**src/rtl/tc_pkg.sv**
```systemverilog
// Purpose: shared constants for the TC serial receiver (frame geometry,
//          FSM state encoding, rx_status bit positions, status packer).
// Latency: n/a (package). Backpressure: n/a.
package tc_pkg;

  localparam int TC_NUM_WORDS = 10;
  localparam int TC_WORD_W    = 32;

  // Receiver FSM encoding, kept as plain constants so the status/debug
  // tooling that decodes the raw state value keeps working.
  localparam logic [1:0] ST_IDLE   = 2'd0;
  localparam logic [1:0] ST_SKIP   = 2'd1;
  localparam logic [1:0] ST_RECV   = 2'd2;
  localparam logic [1:0] ST_COMMIT = 2'd3;

  // rx_status field positions
  localparam int STS_FRAME_VALID  = 0;
  localparam int STS_BUSY         = 1;
  localparam int STS_TIMEOUT_ERR  = 2;
  localparam int STS_OVERRUN      = 3;
  localparam int STS_WORD_IDX_LSB = 4;
  localparam int STS_BIT_IDX_LSB  = 8;

  // Assemble the status word; every bit not listed reads 0.
  function automatic logic [31:0] tc_status_word(
    input logic       frame_valid,
    input logic       busy,
    input logic       timeout_err,
    input logic       overrun,
    input logic [3:0] word_idx,
    input logic [4:0] bit_idx
  );
    logic [31:0] w;
    w                          = '0;
    w[STS_FRAME_VALID]         = frame_valid;
    w[STS_BUSY]                = busy;
    w[STS_TIMEOUT_ERR]         = timeout_err;
    w[STS_OVERRUN]             = overrun;
    w[STS_WORD_IDX_LSB +: 4]   = word_idx;
    w[STS_BIT_IDX_LSB +: 5]    = bit_idx;
    return w;
  endfunction

endpackage

```
**src/rtl/tc_rx_edge_sync.sv**
```systemverilog
// Purpose: 2-flop synchronizer plus edge detect for one asynchronous input.
// Latency: input change to sync_q/rise/fall = 3 sysclk edges (all outputs aligned).
// Backpressure: none; edges closer than 3 sysclk periods apart may be lost.
// Ports: sysclk, reset (sync, active-high), d (async input),
//        sync_q (synchronized level), rise/fall (one-cycle edge pulses).
module tc_rx_edge_sync (
  input  logic sysclk,
  input  logic reset,
  input  logic d,
  output logic sync_q,
  output logic rise,
  output logic fall
);

  logic meta;
  logic sync;
  logic hist;

  always_ff @(posedge sysclk) begin
    if (reset) begin
      meta <= 1'b0;
      sync <= 1'b0;
      hist <= 1'b0;
      rise <= 1'b0;
      fall <= 1'b0;
    end else begin
      meta <= d;
      sync <= meta;
      hist <= sync;
      rise <= sync & ~hist;
      fall <= ~sync & hist;
    end
  end

  // hist is updated on the same edge that registers rise/fall, so the level
  // and the edge pulses come out of the block with identical latency.
  assign sync_q = hist;

endmodule

```
**src/rtl/tc_rx_deserializer.sv**
```systemverilog
// Purpose: TC serial receiver; samples sin on tcclk_in falling edges and
//          deserializes a 10 x 32-bit frame (word 1 first, MSB first).
// Latency: last tcclk_in falling edge to rx_reg*/frame_valid update = 5 sysclk.
// Backpressure: none; a new frame overwrites rx_reg* and raises overrun if
//          frame_valid was not cleared.
// Ports: sysclk, reset (sync, active-high), rx_en, rx_clr (flag clear pulse),
//        tcclk_in/sin (async serial pair), rx_reg1..rx_reg10 (last committed
//        frame), rx_status (frame_valid, busy, timeout_err, overrun,
//        word_idx[7:4], bit_idx[12:8]).
// Build option: define TC_RX_TIMEOUT_EN to add the stalled-frame watchdog;
//        without it rx_status[2] reads 0 and a stalled frame waits forever.
module tc_rx_deserializer
  import tc_pkg::*;
#(
  parameter int NUM_WORDS = TC_NUM_WORDS,
  parameter int WORD_W    = TC_WORD_W,
  parameter int SKIP_BITS = 0,
  parameter int TIMEOUT   = 1024
) (
  input  logic              sysclk,
  input  logic              reset,
  input  logic              rx_en,
  input  logic              rx_clr,
  input  logic              tcclk_in,
  input  logic              sin,
  output logic [WORD_W-1:0] rx_reg1,
  output logic [WORD_W-1:0] rx_reg2,
  output logic [WORD_W-1:0] rx_reg3,
  output logic [WORD_W-1:0] rx_reg4,
  output logic [WORD_W-1:0] rx_reg5,
  output logic [WORD_W-1:0] rx_reg6,
  output logic [WORD_W-1:0] rx_reg7,
  output logic [WORD_W-1:0] rx_reg8,
  output logic [WORD_W-1:0] rx_reg9,
  output logic [WORD_W-1:0] rx_reg10,
  output logic [31:0]       rx_status
);

  localparam logic [3:0] LAST_WORD = 4'(NUM_WORDS - 1);
  localparam logic [4:0] LAST_BIT  = 5'(WORD_W - 1);
  localparam logic [7:0] LAST_SKIP = 8'(SKIP_BITS - 1);

  // ---------------------------------------------------------------------------
  // Input synchronization (both paths share the same pipeline depth)
  // ---------------------------------------------------------------------------
  logic clk_sync, clk_rise, clk_fall;
  logic sin_sync, sin_rise, sin_fall;

  tc_rx_edge_sync u_clk_sync (
    .sysclk (sysclk),
    .reset  (reset),
    .d      (tcclk_in),
    .sync_q (clk_sync),
    .rise   (clk_rise),
    .fall   (clk_fall)
  );

  tc_rx_edge_sync u_sin_sync (
    .sysclk (sysclk),
    .reset  (reset),
    .d      (sin),
    .sync_q (sin_sync),
    .rise   (sin_rise),
    .fall   (sin_fall)
  );

  logic unused_edges;
  assign unused_edges = ^{clk_sync, clk_rise, sin_rise, sin_fall};

  // ---------------------------------------------------------------------------
  // State
  // ---------------------------------------------------------------------------
  logic [1:0]        state;
  logic [7:0]        skip_cnt;
  logic [4:0]        bit_idx;
  logic [3:0]        word_idx;
  logic [WORD_W-1:0] shreg;
  logic [WORD_W-1:0] stage [NUM_WORDS];
  logic [WORD_W-1:0] rx_q  [NUM_WORDS];
  logic              frame_valid;
  logic              overrun;
  logic              timeout_err;

  logic              in_frame;
  logic [WORD_W-1:0] shreg_nxt;
  logic              wd_expire;

  assign in_frame  = (state == ST_SKIP) || (state == ST_RECV);
  assign shreg_nxt = {shreg[WORD_W-2:0], sin_sync};

  // ---------------------------------------------------------------------------
  // Stalled-frame watchdog
  // ---------------------------------------------------------------------------
`ifdef TC_RX_TIMEOUT_EN
  logic [15:0] wd_cnt;

  // Restarts on every consumed falling edge and whenever no frame is open,
  // so wd_cnt is the number of sysclk cycles since the last edge.
  always_ff @(posedge sysclk) begin
    if (reset) begin
      wd_cnt <= '0;
    end else if (in_frame && !clk_fall) begin
      wd_cnt <= wd_cnt + 16'd1;
    end else begin
      wd_cnt <= '0;
    end
  end

  assign wd_expire = in_frame && rx_en && !clk_fall && (wd_cnt == 16'(TIMEOUT - 1));
`else
  assign wd_expire = 1'b0;
`endif

  // ---------------------------------------------------------------------------
  // Receive FSM and datapath
  // ---------------------------------------------------------------------------
  always_ff @(posedge sysclk) begin
    if (reset) begin
      state    <= ST_IDLE;
      skip_cnt <= '0;
      bit_idx  <= '0;
      word_idx <= '0;
      shreg    <= '0;
      for (int i = 0; i < NUM_WORDS; i++) begin
        stage[i] <= '0;
        rx_q[i]  <= '0;
      end
    end else begin
      case (state)
        ST_IDLE: begin
          skip_cnt <= '0;
          bit_idx  <= '0;
          word_idx <= '0;
          if (clk_fall && rx_en) begin
            // The opening edge is already bit 0: either the first skipped
            // bit or, with nothing to skip, the first data bit.
            if (SKIP_BITS == 0) begin
              shreg   <= shreg_nxt;
              bit_idx <= 5'd1;
              state   <= ST_RECV;
            end else begin
              skip_cnt <= 8'd1;
              state    <= (SKIP_BITS == 1) ? ST_RECV : ST_SKIP;
            end
          end
        end

        ST_SKIP: begin
          if (!rx_en || wd_expire) begin
            state    <= ST_IDLE;
            skip_cnt <= '0;
          end else if (clk_fall) begin
            if (skip_cnt == LAST_SKIP) begin
              skip_cnt <= '0;
              state    <= ST_RECV;
            end else begin
              skip_cnt <= skip_cnt + 8'd1;
            end
          end
        end

        ST_RECV: begin
          if (!rx_en || wd_expire) begin
            state    <= ST_IDLE;
            bit_idx  <= '0;
            word_idx <= '0;
          end else if (clk_fall) begin
            shreg <= shreg_nxt;
            if (bit_idx == LAST_BIT) begin
              stage[word_idx] <= shreg_nxt;
              bit_idx         <= '0;
              word_idx        <= word_idx + 4'd1;
              if (word_idx == LAST_WORD) begin
                state <= ST_COMMIT;
              end
            end else begin
              bit_idx <= bit_idx + 5'd1;
            end
          end
        end

        default: begin  // ST_COMMIT
          rx_q     <= stage;
          bit_idx  <= '0;
          word_idx <= '0;
          state    <= ST_IDLE;
        end
      endcase
    end
  end

  // ---------------------------------------------------------------------------
  // Sticky status flags. Later assignments win: a clear coinciding with a
  // commit still leaves frame_valid set, and overrun reflects the
  // frame_valid value seen before that clear.
  // ---------------------------------------------------------------------------
  always_ff @(posedge sysclk) begin
    if (reset) begin
      frame_valid <= 1'b0;
      overrun     <= 1'b0;
      timeout_err <= 1'b0;
    end else begin
      if (rx_clr) begin
        frame_valid <= 1'b0;
        overrun     <= 1'b0;
        timeout_err <= 1'b0;
      end
      if (state == ST_COMMIT) begin
        frame_valid <= 1'b1;
        overrun     <= frame_valid | (overrun & ~rx_clr);
      end
      if (wd_expire) begin
        timeout_err <= 1'b1;
      end
    end
  end

  // ---------------------------------------------------------------------------
  // Outputs
  // ---------------------------------------------------------------------------
  assign rx_reg1  = rx_q[0];
  assign rx_reg2  = rx_q[1];
  assign rx_reg3  = rx_q[2];
  assign rx_reg4  = rx_q[3];
  assign rx_reg5  = rx_q[4];
  assign rx_reg6  = rx_q[5];
  assign rx_reg7  = rx_q[6];
  assign rx_reg8  = rx_q[7];
  assign rx_reg9  = rx_q[8];
  assign rx_reg10 = rx_q[9];

  assign rx_status = tc_status_word(frame_valid, state != ST_IDLE, timeout_err,
                                    overrun, word_idx, bit_idx);

endmodule

```
**config.mk**
```make
export PLATFORM = asap7
export DESIGN_NAME = tc_rx_deserializer
export DESIGN_NICKNAME = d
export VERILOG_FILES = /design/src/rtl/tc_pkg.sv /design/src/rtl/tc_rx_edge_sync.sv /design/src/rtl/tc_rx_deserializer.sv
export SDC_FILE = /design/constraint.sdc
export NUM_CORES = 1
export LEC_CHECK = 0
export BUFFER_PORTS_ARGS = -buffer_cell BUFx2_ASAP7_75t_R
export CAP_MARGIN = 20
export CORE_ASPECT_RATIO = 1.25
export CORE_UTILIZATION = 40
export CORNER = TC
export DETAILED_ROUTE_END_ITERATION = 8
export GPL_ROUTABILITY_DRIVEN = 0
export HOLD_SLACK_MARGIN = 10.0
export SYNTH_ARGS = -nofsm -noshare
export SYNTH_HDL_FRONTEND = slang
export SYNTH_SLANG_ARGS = --single-unit
```
**constraint.sdc**
```tcl
# times in ps, capacitances in fF
create_clock -name sysclk -period 540 [get_ports sysclk]
set_clock_uncertainty 20 [all_clocks]
set_input_delay 27 -clock sysclk [delete_from_list [all_inputs] [get_ports sysclk]]
set_output_delay 27 -clock sysclk [all_outputs]
set_load 2 [all_outputs]
```
======== Yosys cells after proc, flatten, opt, wreduce, memory -nomap -nowiden ========
Cells that the tools add are included.
cells by class
  bitwise logic cells ..................... 7
  reduce and logical (&&, ||, !) cells .... 14
  mux-type cells .......................... 32
  magnitude comparators ................... 2
  $add $sub $neg .......................... 3
  eq/ne operators ......................... 14
operator list
  operator                                                                       count
  320-bit bitwise mux                                                            1
  32-bit demux with 4-bit select                                                 1
  31-bit 2-to-1 mux                                                              3
  31-bit one-hot mux with 2 select lines                                         1
  32-bit 2-to-1 mux                                                              1
  8-bit 2-to-1 mux                                                               3
  2-bit 2-to-1 mux                                                               8
  8-bit one-hot mux with 2 select lines                                          1
  5-bit 2-to-1 mux                                                               3
  3-bit by 2-bit != test with 1-bit output (second input constant)               5
  5-bit one-hot mux with 3 select lines                                          1
  4-bit 2-to-1 mux                                                               3
  8-bit by 1-bit adder with 8-bit output (second input constant)                 1
  8-bit equality test (second input constant)                                    1
  4-bit one-hot mux with 2 select lines                                          1
  4-bit AND reduction                                                            2
  2-bit nonzero test                                                             4
  2-bit one-hot mux with 3 select lines                                          1
  6-bit AND reduction                                                            1
  5-bit by 1-bit adder with 5-bit output (second input constant)                 1
  5-bit equality test (second input constant)                                    1
  5-bit greater-or-equal comparator (second input constant)                      1
  5-bit by 1-bit less-than comparator with 1-bit output (second input constant)  1
  4-bit inverter with 5-bit output                                               1
  15 further kinds                                                               25
word-level totals
  bits in registers ....................... 699
  logic and storage cells ................. 106

======== Longest topological paths before layout ========
Gate-level depths: netlist of run 1.
  depth after elaboration ................. 6
  mapped depth ............................ 8

======== Hierarchy ========
A second synthesis of run 1 with hierarchy kept.
second synthesis, totals
  cell total of the unflattened synthesis .. 2837
  area, all modules ....................... 395.657 um2
modules (own cells, without submodules)
  module              area each (um2)  sequential area each (um2)  cells an instance  times used
  tc_rx_deserializer  391.138          201.787                     2809               1
  tc_rx_edge_sync     2.260            1.458                       14                 2

======== Worst setup path after synthesis of run 1 ========
Ideal clock, no wire load.
  kind .................................... reg2reg
  start point ............................. reg bit_idx[3]
  end point ............................... reg stage[35] (netlist bit)
  clock period less this slack ............ 348.2 ps
  path slack .............................. 191.8 ps
  stages on the path, launching flop included .. 8
  library setup time ...................... 20.1 ps
  arrival ................................. 308.1 ps
  data required time ...................... 499.9 ps
  buffers on the path ..................... 2
  path through ............................ DFFHQNx1 > OR5x1 > OR4x2 > OR4x1 > BUFx6f > BUFx12f > NAND2x1 > OA211x2
on the way
  longest elaborated chain between the ends .. 2
ends and longest elaborated chain
  element                               RTL line                   text
  start: declaration                    tc_rx_deserializer.sv:75   logic [4:0] bit_idx;
  start signal: assignment              tc_rx_deserializer.sv:177  bit_idx <= bit_idx + 5'd1;
  5-bit equality test                   tc_rx_deserializer.sv:169  if (bit_idx == LAST_BIT) begin
  4-bit AND reduction (no source line)  --
  end signal: indexed assignment        tc_rx_deserializer.sv:170  stage[word_idx] <= shreg_nxt;
  end: declaration                      tc_rx_deserializer.sv:78   logic [WORD_W-1:0] stage [NUM_WORDS];
No other way between the ends.
A chain may end at the register's enable or synchronous reset.

======== Final worst setup path of run 1 ========
  start point ............................. reg state[1]
  end point ............................... reg rx_q, in the netlist rx_reg7[24]
on the way
  longest elaborated chain between the ends .. 2
  elaborated cells between the ends (all ways) .. 4
  classes of those cells .................. eq/ne: 2; reduce/logical: 2
ends and longest elaborated chain
  element                                                                 RTL line                   text
  start: declaration                                                      tc_rx_deserializer.sv:73   logic [1:0] state;
  start signal: assignment                                                tc_rx_deserializer.sv:143  state <= (SKIP_BITS == 1) ? ST_RECV : ST_SKIP;
  2-bit by 1-bit equality test with 1-bit output (tied with other cells)  tc_rx_deserializer.sv:129  case (state)
  3-bit OR reduction (no source line) (*)                                 --
  end signal: assignment                                                  tc_rx_deserializer.sv:183  rx_q <= stage;
  end: declaration                                                        tc_rx_deserializer.sv:79   logic [WORD_W-1:0] rx_q [NUM_WORDS];
Mark *: on every way between the ends. The rest lies on a longest branch, timed or not.

==> implementation parameters, run 1 <==
Parameter                              Value

Clocking
  Clock Pin Slew Worst Setup and Hold Paths    around 18 ps
  TritonCTS Buffers    37
  Post-CTS repair timing setup buffer count    0
  Latest clock arrival within the worst-skew pair    96 ps
  CTS tree    done
  Deepest level of the CTS H-tree    2
  Number of sinks on the clock net    roughly 700
  Clock root buffer master    BUFx8_ASAP7_75t_R
  Buffers from clock root to sink, at most    3

Logic synthesis
  Biggest area contributors in the synthesized netlist    DFFHQNx1_ASAP7_75t_R 52%, OA211x2_ASAP7_75t_R 20%, NAND2x1_ASAP7_75t_R 14%
  Cell count after synthesis    roughly 2.8k
  Yosys warnings    1
  Top-area cell type share of the netlist area    0.518
  Area share of fa/ha/maj cells after synthesis    0
  Compound-Gate Fraction of Synth Area    0.214
  Share of the synthesized netlist area taken by xor and xnor gates    0.00204
  Post-synthesis instance area    a little under 400 µm²
  Flip-flop and latch count after synthesis    approximately 700
  Main combinational cell family by area after synthesis    compound AO/OA/AOI/OAI gates
  Unique masters post-synth    32
  Proportion of synthesized chip area in sequential cells    0.518
  Synthesized area divided by synthesized cell count    about 0.14 µm²
  Library cell occupying the most area in the post-synthesis netlist    DFFHQNx1_ASAP7_75t_R
  Simple-gate portion of the synthesized area    0.160

Timing
  Final hold violation count    0
  Fin crit share    0.846
  RSZ-0062 raised after global routing    false
  Achievable frequency    2190 MHz
  Slew margin rel.    -0.0789
  Count of final max-slew check failures    42
  Post-Route Setup TNS    0 ps
  Fin worst setup slack    ~83 ps
  Final setup violating endpoints    0
  Worst-margin pin slew    approximately 350 ps
  Period minus WS final    roughly 460 ps

Floorplanning
  Total Die Area    about 1100 µm²
  Total I/O pin count    approximately 360
  Area of the placeable core    974 µm²
  Vertical die dimension    37.1 µm
  Starting utilization of the core area    0.404
  Horizontal extent of the die    about 30 µm
  Number of core rows    roughly 130

Outcome
  Violated checks    slew limit
  Result of the run    finished with violations

Power and ir drop
  LEAKAGE    between 400 and 500 nW
  Sw Ratio    0.209
  Gate power share    0.015
  Cell area power density    ~6300 nW/µm²
  Worst-case vdd ir drop    roughly 2.8 mV
  Switching power total    0.564 mW
  Post-route total power    approximately 2.7 mW
  Clock network fraction of total power    0.417
  Cell internal pwr    between 2 and 2.5 mW
  Proportion of power drawn by flip-flops and latches    0.568

Setup path
  Critical path data required time    594 ps
  Largest driver fanout on the critical path    126
  Kind of end point of the critical path    flip-flop
  Critical path class    reg -> reg
  Category of the worst setup path launch point    flip-flop
  Worst EP arrival    511 ps

Layout
  N_diodes    0
  Count of non-filler cells in the finished layout    3361
  P&R area growth vs syn    8.59%
  Commonest non-fill, non-tap cell in the layout    DFFHQNx1_ASAP7_75t_R
  Fill cells    ~4.6k
  Commonest cells after routing, fill and taps aside    699 x DFFHQNx1_ASAP7_75t_R, 672 x OA211x2_ASAP7_75t_R, 620 x NAND2x1_ASAP7_75t_R, 398 x INVx1_ASAP7_75t_R, 373 x BUFx2_ASAP7_75t_R
  Utilization of the core after routing    0.438
  Ratio of cells with drive above 1 in the final layout    0.397
  Area occupied by multi-input gates    ~150 µm²
  Number of nets in the layout    slightly above 3k
  Combined flip-flop and latch cell area    204 µm²

Global route
  Combined global-route utilization of all metal layers    0.0973
  Via count of the first global-routing pass    about 22k
  Wire length of the first global-routing pass    between 10 and 15 mm
  Largest net degree at the start of global routing    133
  Total grt overflow    0

Route
  DR WL/cell    between 2 and 3 µm
  Count of TritonRoute iterations in the first routing pass    4
  Detailed-route wire length    9.37 mm
  Overall via count from detail_route    ~26k
  Number of nets still failing antenna checks after routing    0
  Starting DRT DRC Count    970
  DRC    0
  Detail-routed via count per cell    ~7.6

Place
  DP Cell Count    ~3.3k
  Detailed placement HPWL    between 5 and 6 mm
  Dpl ws    roughly 130 ps
  Buffers on Ports    337

Worst hold path
  Worst Hold Class    in -> reg

Job
  Maximum capacitance violations    0
[Yosys cell counts (all sizes together)]
master  instances
OAI21           5
AO21           35
AO221           1
OA21            6
OR3            12
OAI22           1
OA211         672
XNOR2           1
TIELO           1
AO32            5
AOI21           2
OR4             8
DFFHQN        699
INV           400
NAND3           1
OR5             5
AND3           11
OR2            35
NOR2           10
AO31            1
AND4            1
XOR2            4
BUF           287
NAND2         620
AND2           12
[stage by stage]
stage	area (µm²)	hold slack, ps
after floorplan	394	13.0
after global placement	409	28.9
after detailed placement	409	29.4
after CTS	427	12.7
after global routing	427	16.6
final	427	23.6
[registers in the layout (all words and copies together), names as in the netlist, 32 cells and up]
name,count
stage,320
rx_reg2,32
rx_reg10,32
rx_reg1,32
rx_reg8,32
rx_reg5,32
rx_reg4,32
rx_reg7,32
rx_reg3,32
rx_reg6,32
rx_reg9,32
[routing by layer]
layer,up-vias,global-route usage,wire (µm)
M1,9647,-,-
M2,14200,0.245,3950
M3,1492,0.190,4420
M4,243,0.0213,769
M5,4,0.0185,230
M6,2,0,5
M7,-,0,0
[area by class of cell]
class / count / area share
Clock buffer: 58 / 0.0355
Clock inverter: 6 / 0.00188
Inverter: 400 / 0.0411
Multi-Input combinational cell: 1448 / 0.346
Sequential cell: 699 / 0.477
Tap cell: 323 / 0.0221
Tie cell: 20 / 0.00205
Timing Repair Buffer: 407 / 0.0742
[critical path, cell delays in order (launching register included)]
cell                  delay, ps
DFFHQNx1_ASAP7_75t_R         91
NOR2x1_ASAP7_75t_R           68
BUFx10_ASAP7_75t_R           59
NAND2x1_ASAP7_75t_R          52
OA211x2_ASAP7_75t_R          36
[final timing paths]
kind	slack (ps)	end	startpoint	cells past startpoint
worst max-delay path	83	rx_reg7[24]$_SDFFE_PP0N_	state[1]$_SDFFE_PP0P_	4
worst min-delay path	24	u_clk_sync.sync$_SDFF_PP0_	reset	7
worst max register to register	83	rx_reg7[24]$_SDFFE_PP0N_	state[1]$_SDFFE_PP0P_	4
worst min register to register	28	u_clk_sync.sync$_SDFF_PP0_	u_clk_sync.meta$_SDFF_PP0_	1
[power groups by stage]
stage	clock (mW)	combinational, mW	sequential [mW]
finish	1.13	0.0399	1.53
global route	1.18	0.0423	1.53
detailed placement	0	0.0367	1.59
CTS	1.14	0.0399	1.54
global placement	0	0.0363	1.59
floorplan	0	0.0354	1.59
[cells by family after synthesis]
group,Yosys count
simple gates,715
flops,699
xor+xnor,5
buf+inv,687
other cells,1
compound gates,728
[timing repair]
item,4_1_cts,5_1_grt
gates resized for setup,0,0
endpoints found under the hold margin,22,0
hold buffers,31,0
No activity file was read; power rests on OpenSTA's default activity.
==> inputs of run 2 (changes only) <==
Clock period 540 ps to 448 ps, I/O delays scaled along.
==> run 2 against run 1 <==
Effect of this change:
- the flow now finishes without violations
- sequential share of layout area hardly changed
- register-to-register slack got worse by 47 ps
- final cell count is 0.30% higher
- clock-buffer cell count shrank 5
- setup slack got worse by 47 ps
- combinational power rose by 22%
- critical path depth grew 2
- sequential power grew 21%
- first-iteration DRC count down 0.31%
- fmax up 11%
==> implementation parameters, run 2 (synthesis results as in run 1) <==
Parameter                              Value

Outcome
  Result of the run    finished clean

Clocking
  Deepest level of the CTS H-tree    2
  TritonCTS Buffers    37
  Buffers from clock root to sink, at most    3
  Post-CTS repair timing setup buffer count    0
  CTS tree    done
  Clock root buffer master    BUFx8_ASAP7_75t_R
  Number of sinks on the clock net    699
  Latest clock arrival within the worst-skew pair    98 ps
  Clock Pin Slew Worst Setup and Hold Paths    ~18 ps

Setup path
  Critical path data required time    510 ps
  Category of the worst setup path launch point    flip-flop
  Cells traversed along the worst timing path    OR5x1 -> OR4x2 -> OR4x1 -> BUFx6f -> NAND2x1 -> OA211x2
  Slowest cell on crit path    OR4x1_ASAP7_75t_R
  Kind of end point of the critical path    flip-flop
  Largest driver fanout on the critical path    34
  Number of cells traversed by the worst register-to-register path    6
  Critical path class    reg -> reg
  CP max stage delay    about 76 ps
  Worst EP arrival    about 470 ps

Route
  Count of TritonRoute iterations in the first routing pass    4
  Starting DRT DRC Count    between 900 and 1k
  DR WL/cell    roughly 2.8 µm
  Number of nets still failing antenna checks after routing    0
  Detailed-route wire length    9.42 mm
  Detail-routed via count per cell    between 7 and 8
  DRC    0
  Overall via count from detail_route    approximately 26k

Timing
  Period minus WS final    slightly above 400 ps
  Final setup violating endpoints    0
  Final hold slack    roughly 26 ps
  Fin crit share    0.919
  Worst-margin pin slew    ~290 ps
  Slew margin rel.    0.0949
  Final hold violation count    0
  RSZ-0062 raised after global routing    false
  Count of final max-slew check failures    0
  Post-Route Setup TNS    0 ps
  Achievable frequency    around 2400 MHz

Floorplanning
  Number of core rows    between 100 and 150
  Horizontal extent of the die    about 30 µm
  Total I/O pin count    approximately 360
  Total Die Area    around 1100 µm²
  Area of the placeable core    a little under 1000 µm²
  Vertical die dimension    around 37 µm
  Starting utilization of the core area    0.404

Place
  Detailed placement HPWL    between 5 and 6 mm
  Buffers on Ports    about 340

Power and ir drop
  Cell area power density    around 7400 nW/µm²
  Worst-case vdd ir drop    ~3.6 mV
  LEAKAGE    453 nW

Global route
  Via count of the first global-routing pass    22.3k
  Largest net degree at the start of global routing    about 150
  Global routing M2 resource utilization    0.247
  Wire length of the first global-routing pass    approximately 14 mm
  Most used routing layer    M2
  Total grt overflow    0
  Global Route M3 Usage    0.187
  Combined global-route utilization of all metal layers    0.0980
  M4 Resource Use GR    0.0228

Layout
  Commonest cells after routing, fill and taps aside    699 x DFFHQNx1_ASAP7_75t_R, 672 x OA211x2_ASAP7_75t_R, 620 x NAND2x1_ASAP7_75t_R, 398 x INVx1_ASAP7_75t_R, 375 x BUFx2_ASAP7_75t_R
  Largest register by flop count    stage
  P&R area growth vs syn    8.61%
  Utilization of the core after routing    0.438
  Flip-flop count of the largest register, all copies and words added    between 300 and 400
  N_diodes    0
  Commonest non-fill, non-tap cell in the layout    DFFHQNx1_ASAP7_75t_R
  Ratio of cells with drive above 1 in the final layout    0.399
  Number of nets in the layout    3030
  Fill cells    around 4.6k

Worst hold path
  Hold depth    8
  Worst Hold Class    in -> reg

Job
  Maximum capacitance violations    0
-- run 2: cell count changes in the layout (fill, tap and decap cells not counted), sizes merged --
cell / previous run / this run
BUF: 465 / 471
INV: 405 / 410
CKINVDC: 1 / 0
-- run 2: what timing repair did --
| action | 4_1_cts | 5_1_grt |
|---|---|---|
| hold buffers | 33 | 0 |
| gates resized for setup | 0 | 0 |
| endpoints found under the hold margin | 30 | 0 |
-- run 2: per-stage QoR --
step,cell area (µm²),instances,power (mW),setup slack (ps)
finish,427,3371,3.17,36.3
detailed placement,410,3275,1.96,45.8
floorplan,394,2854,1.96,99.8
global placement,410,3275,1.96,47.4
CTS,427,3371,3.19,44.5
global route,427,3371,3.24,26.7
-- run 2: layout make-up --
class                   count  area, µm²  area share
inverters                 400       17.6      0.0411
clock inverters            10      0.962     0.00225
multi-input cells        1448        148       0.346
well taps                 323       9.42      0.0221
clock buffers              53       13.5      0.0315
tie cells                  20      0.875     0.00205
repair buffers            418       33.3      0.0780
flip-flops and latches    699        204       0.477
-- run 2: path summary, 6_finish.rpt --
check                                                    end                       start  slack, ps
worst min-delay path              u_sin_sync.meta$_SDFF_PP0_                         sin         26
worst max-delay path                  stage[12]$_SDFFE_PP0P_     bit_idx[3]$_SDFFE_PP0P_         36
worst min register to register  u_clk_sync.sync_q$_SDFF_PP0_  u_clk_sync.sync$_SDFF_PP0_         29
worst max register to register        stage[12]$_SDFFE_PP0P_     bit_idx[3]$_SDFFE_PP0P_         36
-- run 2: layer usage --
metal	up-vias	wire [µm]
M1	9668	-
M2	14200	3990
M3	1482	4330
M4	258	778
M5	4	314
M6	4	7
M7	-	8
-- run 2: report_power, final --
| group | switching, mW | leakage (nW) | internal [mW] |
|---|---|---|---|
| Sequential | 0.000639 | 153 | 1.85 |
| Clock | 0.642 | 21.8 | 0.634 |
| Combinational | 0.0379 | 279 | 0.0103 |
-- run 2: worst max-delay path: cells and delay by family (launching register included) --
kind / cells / cell delay, ps
DFF: 1 / 66
AOI/OAI and AO/OA: 1 / 29
and+or+nand+nor: 4 / 221
buffers and inverters: 1 / 48
==> inputs of run 3 (changes only) <==
Settings changed: CELL_PAD_IN_SITES_DETAIL_PLACEMENT set to 1, CELL_PAD_IN_SITES_GLOBAL_PLACEMENT set to 1, PLACE_DENSITY_LB_ADDON set to 0.1.
==> run 3 against run 2 <==
Effect of this change:
- non-clock buffer count decreased by 3
- sequential power about the same
- largest power group unchanged
- hold slack got worse by 0.082 ps
- total power is 2.1% higher
- register-to-register slack got worse by 11 ps
- combinational power is 1% higher
- die area is the same
- core utilization up 0.094 points
- final cell count is essentially flat
- critical path type unchanged
- first-iteration DRC count decreased by 3.1%
- via count fell by 0.89%
- clock-buffer cell count increased by 7
==> implementation parameters, run 3 (synthesis results as in run 1) <==
Parameter                              Value

Timing
  Slew margin rel.    0.0261
  Achievable frequency    between 2000 and 2500 MHz
  Final setup violating endpoints    0
  RSZ-0062 raised after global routing    false
  Final hold slack    about 25 ps
  Fin worst setup slack    25.4 ps
  Final hold violation count    0
  Period minus WS final    about 420 ps
  Fin crit share    0.943
  Post-Route Setup TNS    0 ps
  Count of final max-slew check failures    0
  Worst-margin pin slew    312 ps

Global route
  Total grt overflow    0
  Combined global-route utilization of all metal layers    0.101
  Largest net degree at the start of global routing    roughly 160
  Via count of the first global-routing pass    between 20k and 25k
  Wire length of the first global-routing pass    ~14 mm

Setup path
  Cell type group with the largest total delay on the critical path    simple AND/OR/NAND/NOR gates
  CP max stage delay    about 68 ps
  Slowest cell on crit path    DFFHQNx1_ASAP7_75t_R
  Largest driver fanout on the critical path    64
  Total number of cells along the worst setup path    6
  Cells traversed along the worst timing path    OR5x1 -> OR4x2 -> OR4x1 -> BUFx6f -> NAND2x1 -> OA211x2
  Critical path buffer and inverter count    1
  Critical path data required time    about 500 ps
  Kind of end point of the critical path    flip-flop
  Worst EP arrival    480 ps
  Category of the worst setup path launch point    flip-flop
  Number of cells traversed by the worst register-to-register path    6
  Critical path class    reg -> reg

Clocking
  Number of sinks on the clock net    ~700
  Clock Pin Slew Worst Setup and Hold Paths    roughly 19 ps
  Latest clock arrival within the worst-skew pair    roughly 100 ps
  TritonCTS Buffers    37
  Clock root buffer master    BUFx8_ASAP7_75t_R
  CTS tree    done
  Post-cts resize count    0
  Deepest level of the CTS H-tree    2
  Buffers from clock root to sink, at most    3

Layout
  Ratio of cells with drive above 1 in the final layout    0.399
  Design Area, Final    428 µm²
  P&R area growth vs syn    8.84%
  N_diodes    0
  Fill cells    about 5.9k
  Number of nets in the layout    a little over 3k
  Commonest cells after routing, fill and taps aside    699 x DFFHQNx1_ASAP7_75t_R, 672 x OA211x2_ASAP7_75t_R, 620 x NAND2x1_ASAP7_75t_R, 398 x INVx1_ASAP7_75t_R, 379 x BUFx2_ASAP7_75t_R
  Largest register by flop count    stage
  Utilization of the core after routing    0.439
  Commonest non-fill, non-tap cell in the layout    DFFHQNx1_ASAP7_75t_R
  Flip-flop count of the largest register, all copies and words added    320

Route
  Number of nets still failing antenna checks after routing    0
  Detailed-routing wirelength on M2    approximately 4.3 mm
  Routed M3 length    ~4.5 mm
  Count of TritonRoute iterations in the first routing pass    4
  Overall via count from detail_route    between 20k and 30k
  Detailed-route wire length    9.68 mm
  DRC    0
  DR WL M4    about 640 µm
  DR WL/cell    2.87 µm
  Starting DRT DRC Count    937
  Detail-routed via count per cell    between 7 and 8

Place
  Buffers on Ports    337
  Placed instance area    410 µm²
  Detailed placement HPWL    approximately 6.0 mm
  Dpl ws    roughly 54 ps

Floorplanning
  Horizontal extent of the die    around 30 µm
  Starting utilization of the core area    0.404
  Vertical die dimension    37.1 µm
  Area of the placeable core    just under 1000 µm²
  Number of core rows    approximately 130
  Total I/O pin count    between 300 and 400
  Total Die Area    1110 µm²

Power and ir drop
  Clock network fraction of total power    0.414
  LEAKAGE    453 nW
  Proportion of power drawn by flip-flops and latches    0.570
  Gate power share    0.015
  Cell internal pwr    2.56 mW
  Switching power total    about 0.7 mW
  Sw Ratio    0.211
  Worst-case vdd ir drop    3.59 mV
  Cell area power density    about 7600 nW/µm²

Job
  Maximum capacitance violations    0

Worst hold path
  Hold depth    8
  Worst Hold Class    in -> reg

Outcome
  Result of the run    finished clean
[run 3: what timing repair did]
action,CTS,global route
hold endpoints to repair,50,0
hold buffers,33,0
setup buffers,0,0
[run 3: worst paths after layout]
kind | start | to | slack, ps
worst min-delay path | reset | u_sin_sync.sync_q$_SDFF_PP0_ | 25
worst min register to register | u_clk_sync.sync$_SDFF_PP0_ | u_clk_sync.sync_q$_SDFF_PP0_ | 28
worst max register to register | bit_idx[3]$_SDFFE_PP0P_ | stage[34]$_SDFFE_PP0P_ | 25
worst max-delay path | bit_idx[3]$_SDFFE_PP0P_ | stage[34]$_SDFFE_PP0P_ | 25
[run 3: through the flow]
| step | total power [mW] | cells |
|---|---|---|
| after global routing | 3.31 | 3372 |
| after CTS | 3.27 | 3372 |
| after floorplan | 1.96 | 2854 |
| final | 3.24 | 3372 |
| after detailed placement | 1.96 | 3272 |
| after global placement | 1.96 | 3272 |
[run 3: per-layer routing]
| layer | share of wire | vias up | GRT usage |
|---|---|---|---|
| M1 | - | 9666 | - |
| M2 | 0.44 | 14400 | 0.253 |
| M3 | 0.47 | 1133 | 0.197 |
| M4 | 0.066 | 252 | 0.0231 |
| M5 | 0.025 | 2 | 0.0193 |
| M6 | 0 | 2 | 0 |
| M7 | 0.0012 | - | 0.00113 |
[run 3: final cells by class]
cell class | count | area, µm² | area share
clock buffers | 60 | 14.9 | 0.0348
clock inverters | 7 | 0.919 | 0.00215
inverters | 400 | 17.6 | 0.0410
multi-input cells | 1448 | 148 | 0.345
flip-flops and latches | 699 | 204 | 0.476
well taps | 323 | 9.42 | 0.0220
tie cells | 20 | 0.875 | 0.00204
repair buffers | 415 | 32.8 | 0.0767
[run 3: power by group through the flow]
stage	combinational (mW)	sequential (mW)	clock [mW]
2_1_floorplan	0.0426	1.92	0
3_3_place_gp	0.0446	1.92	0
3_5_place_dp	0.0449	1.92	0
4_1_cts	0.0491	1.85	1.36
5_1_grt	0.0520	1.84	1.41
6_report	0.0491	1.85	1.34
[run 3: worst register-to-register path: stages (launching register included)]
cell and delay [ps]:
DFFHQNx1_ASAP7_75t_R 68, OR5x1_ASAP7_75t_R 65, OR4x2_ASAP7_75t_R 64, OR4x1_ASAP7_75t_R 50, BUFx6f_ASAP7_75t_R 36, NAND2x1_ASAP7_75t_R 68, OA211x2_ASAP7_75t_R 31
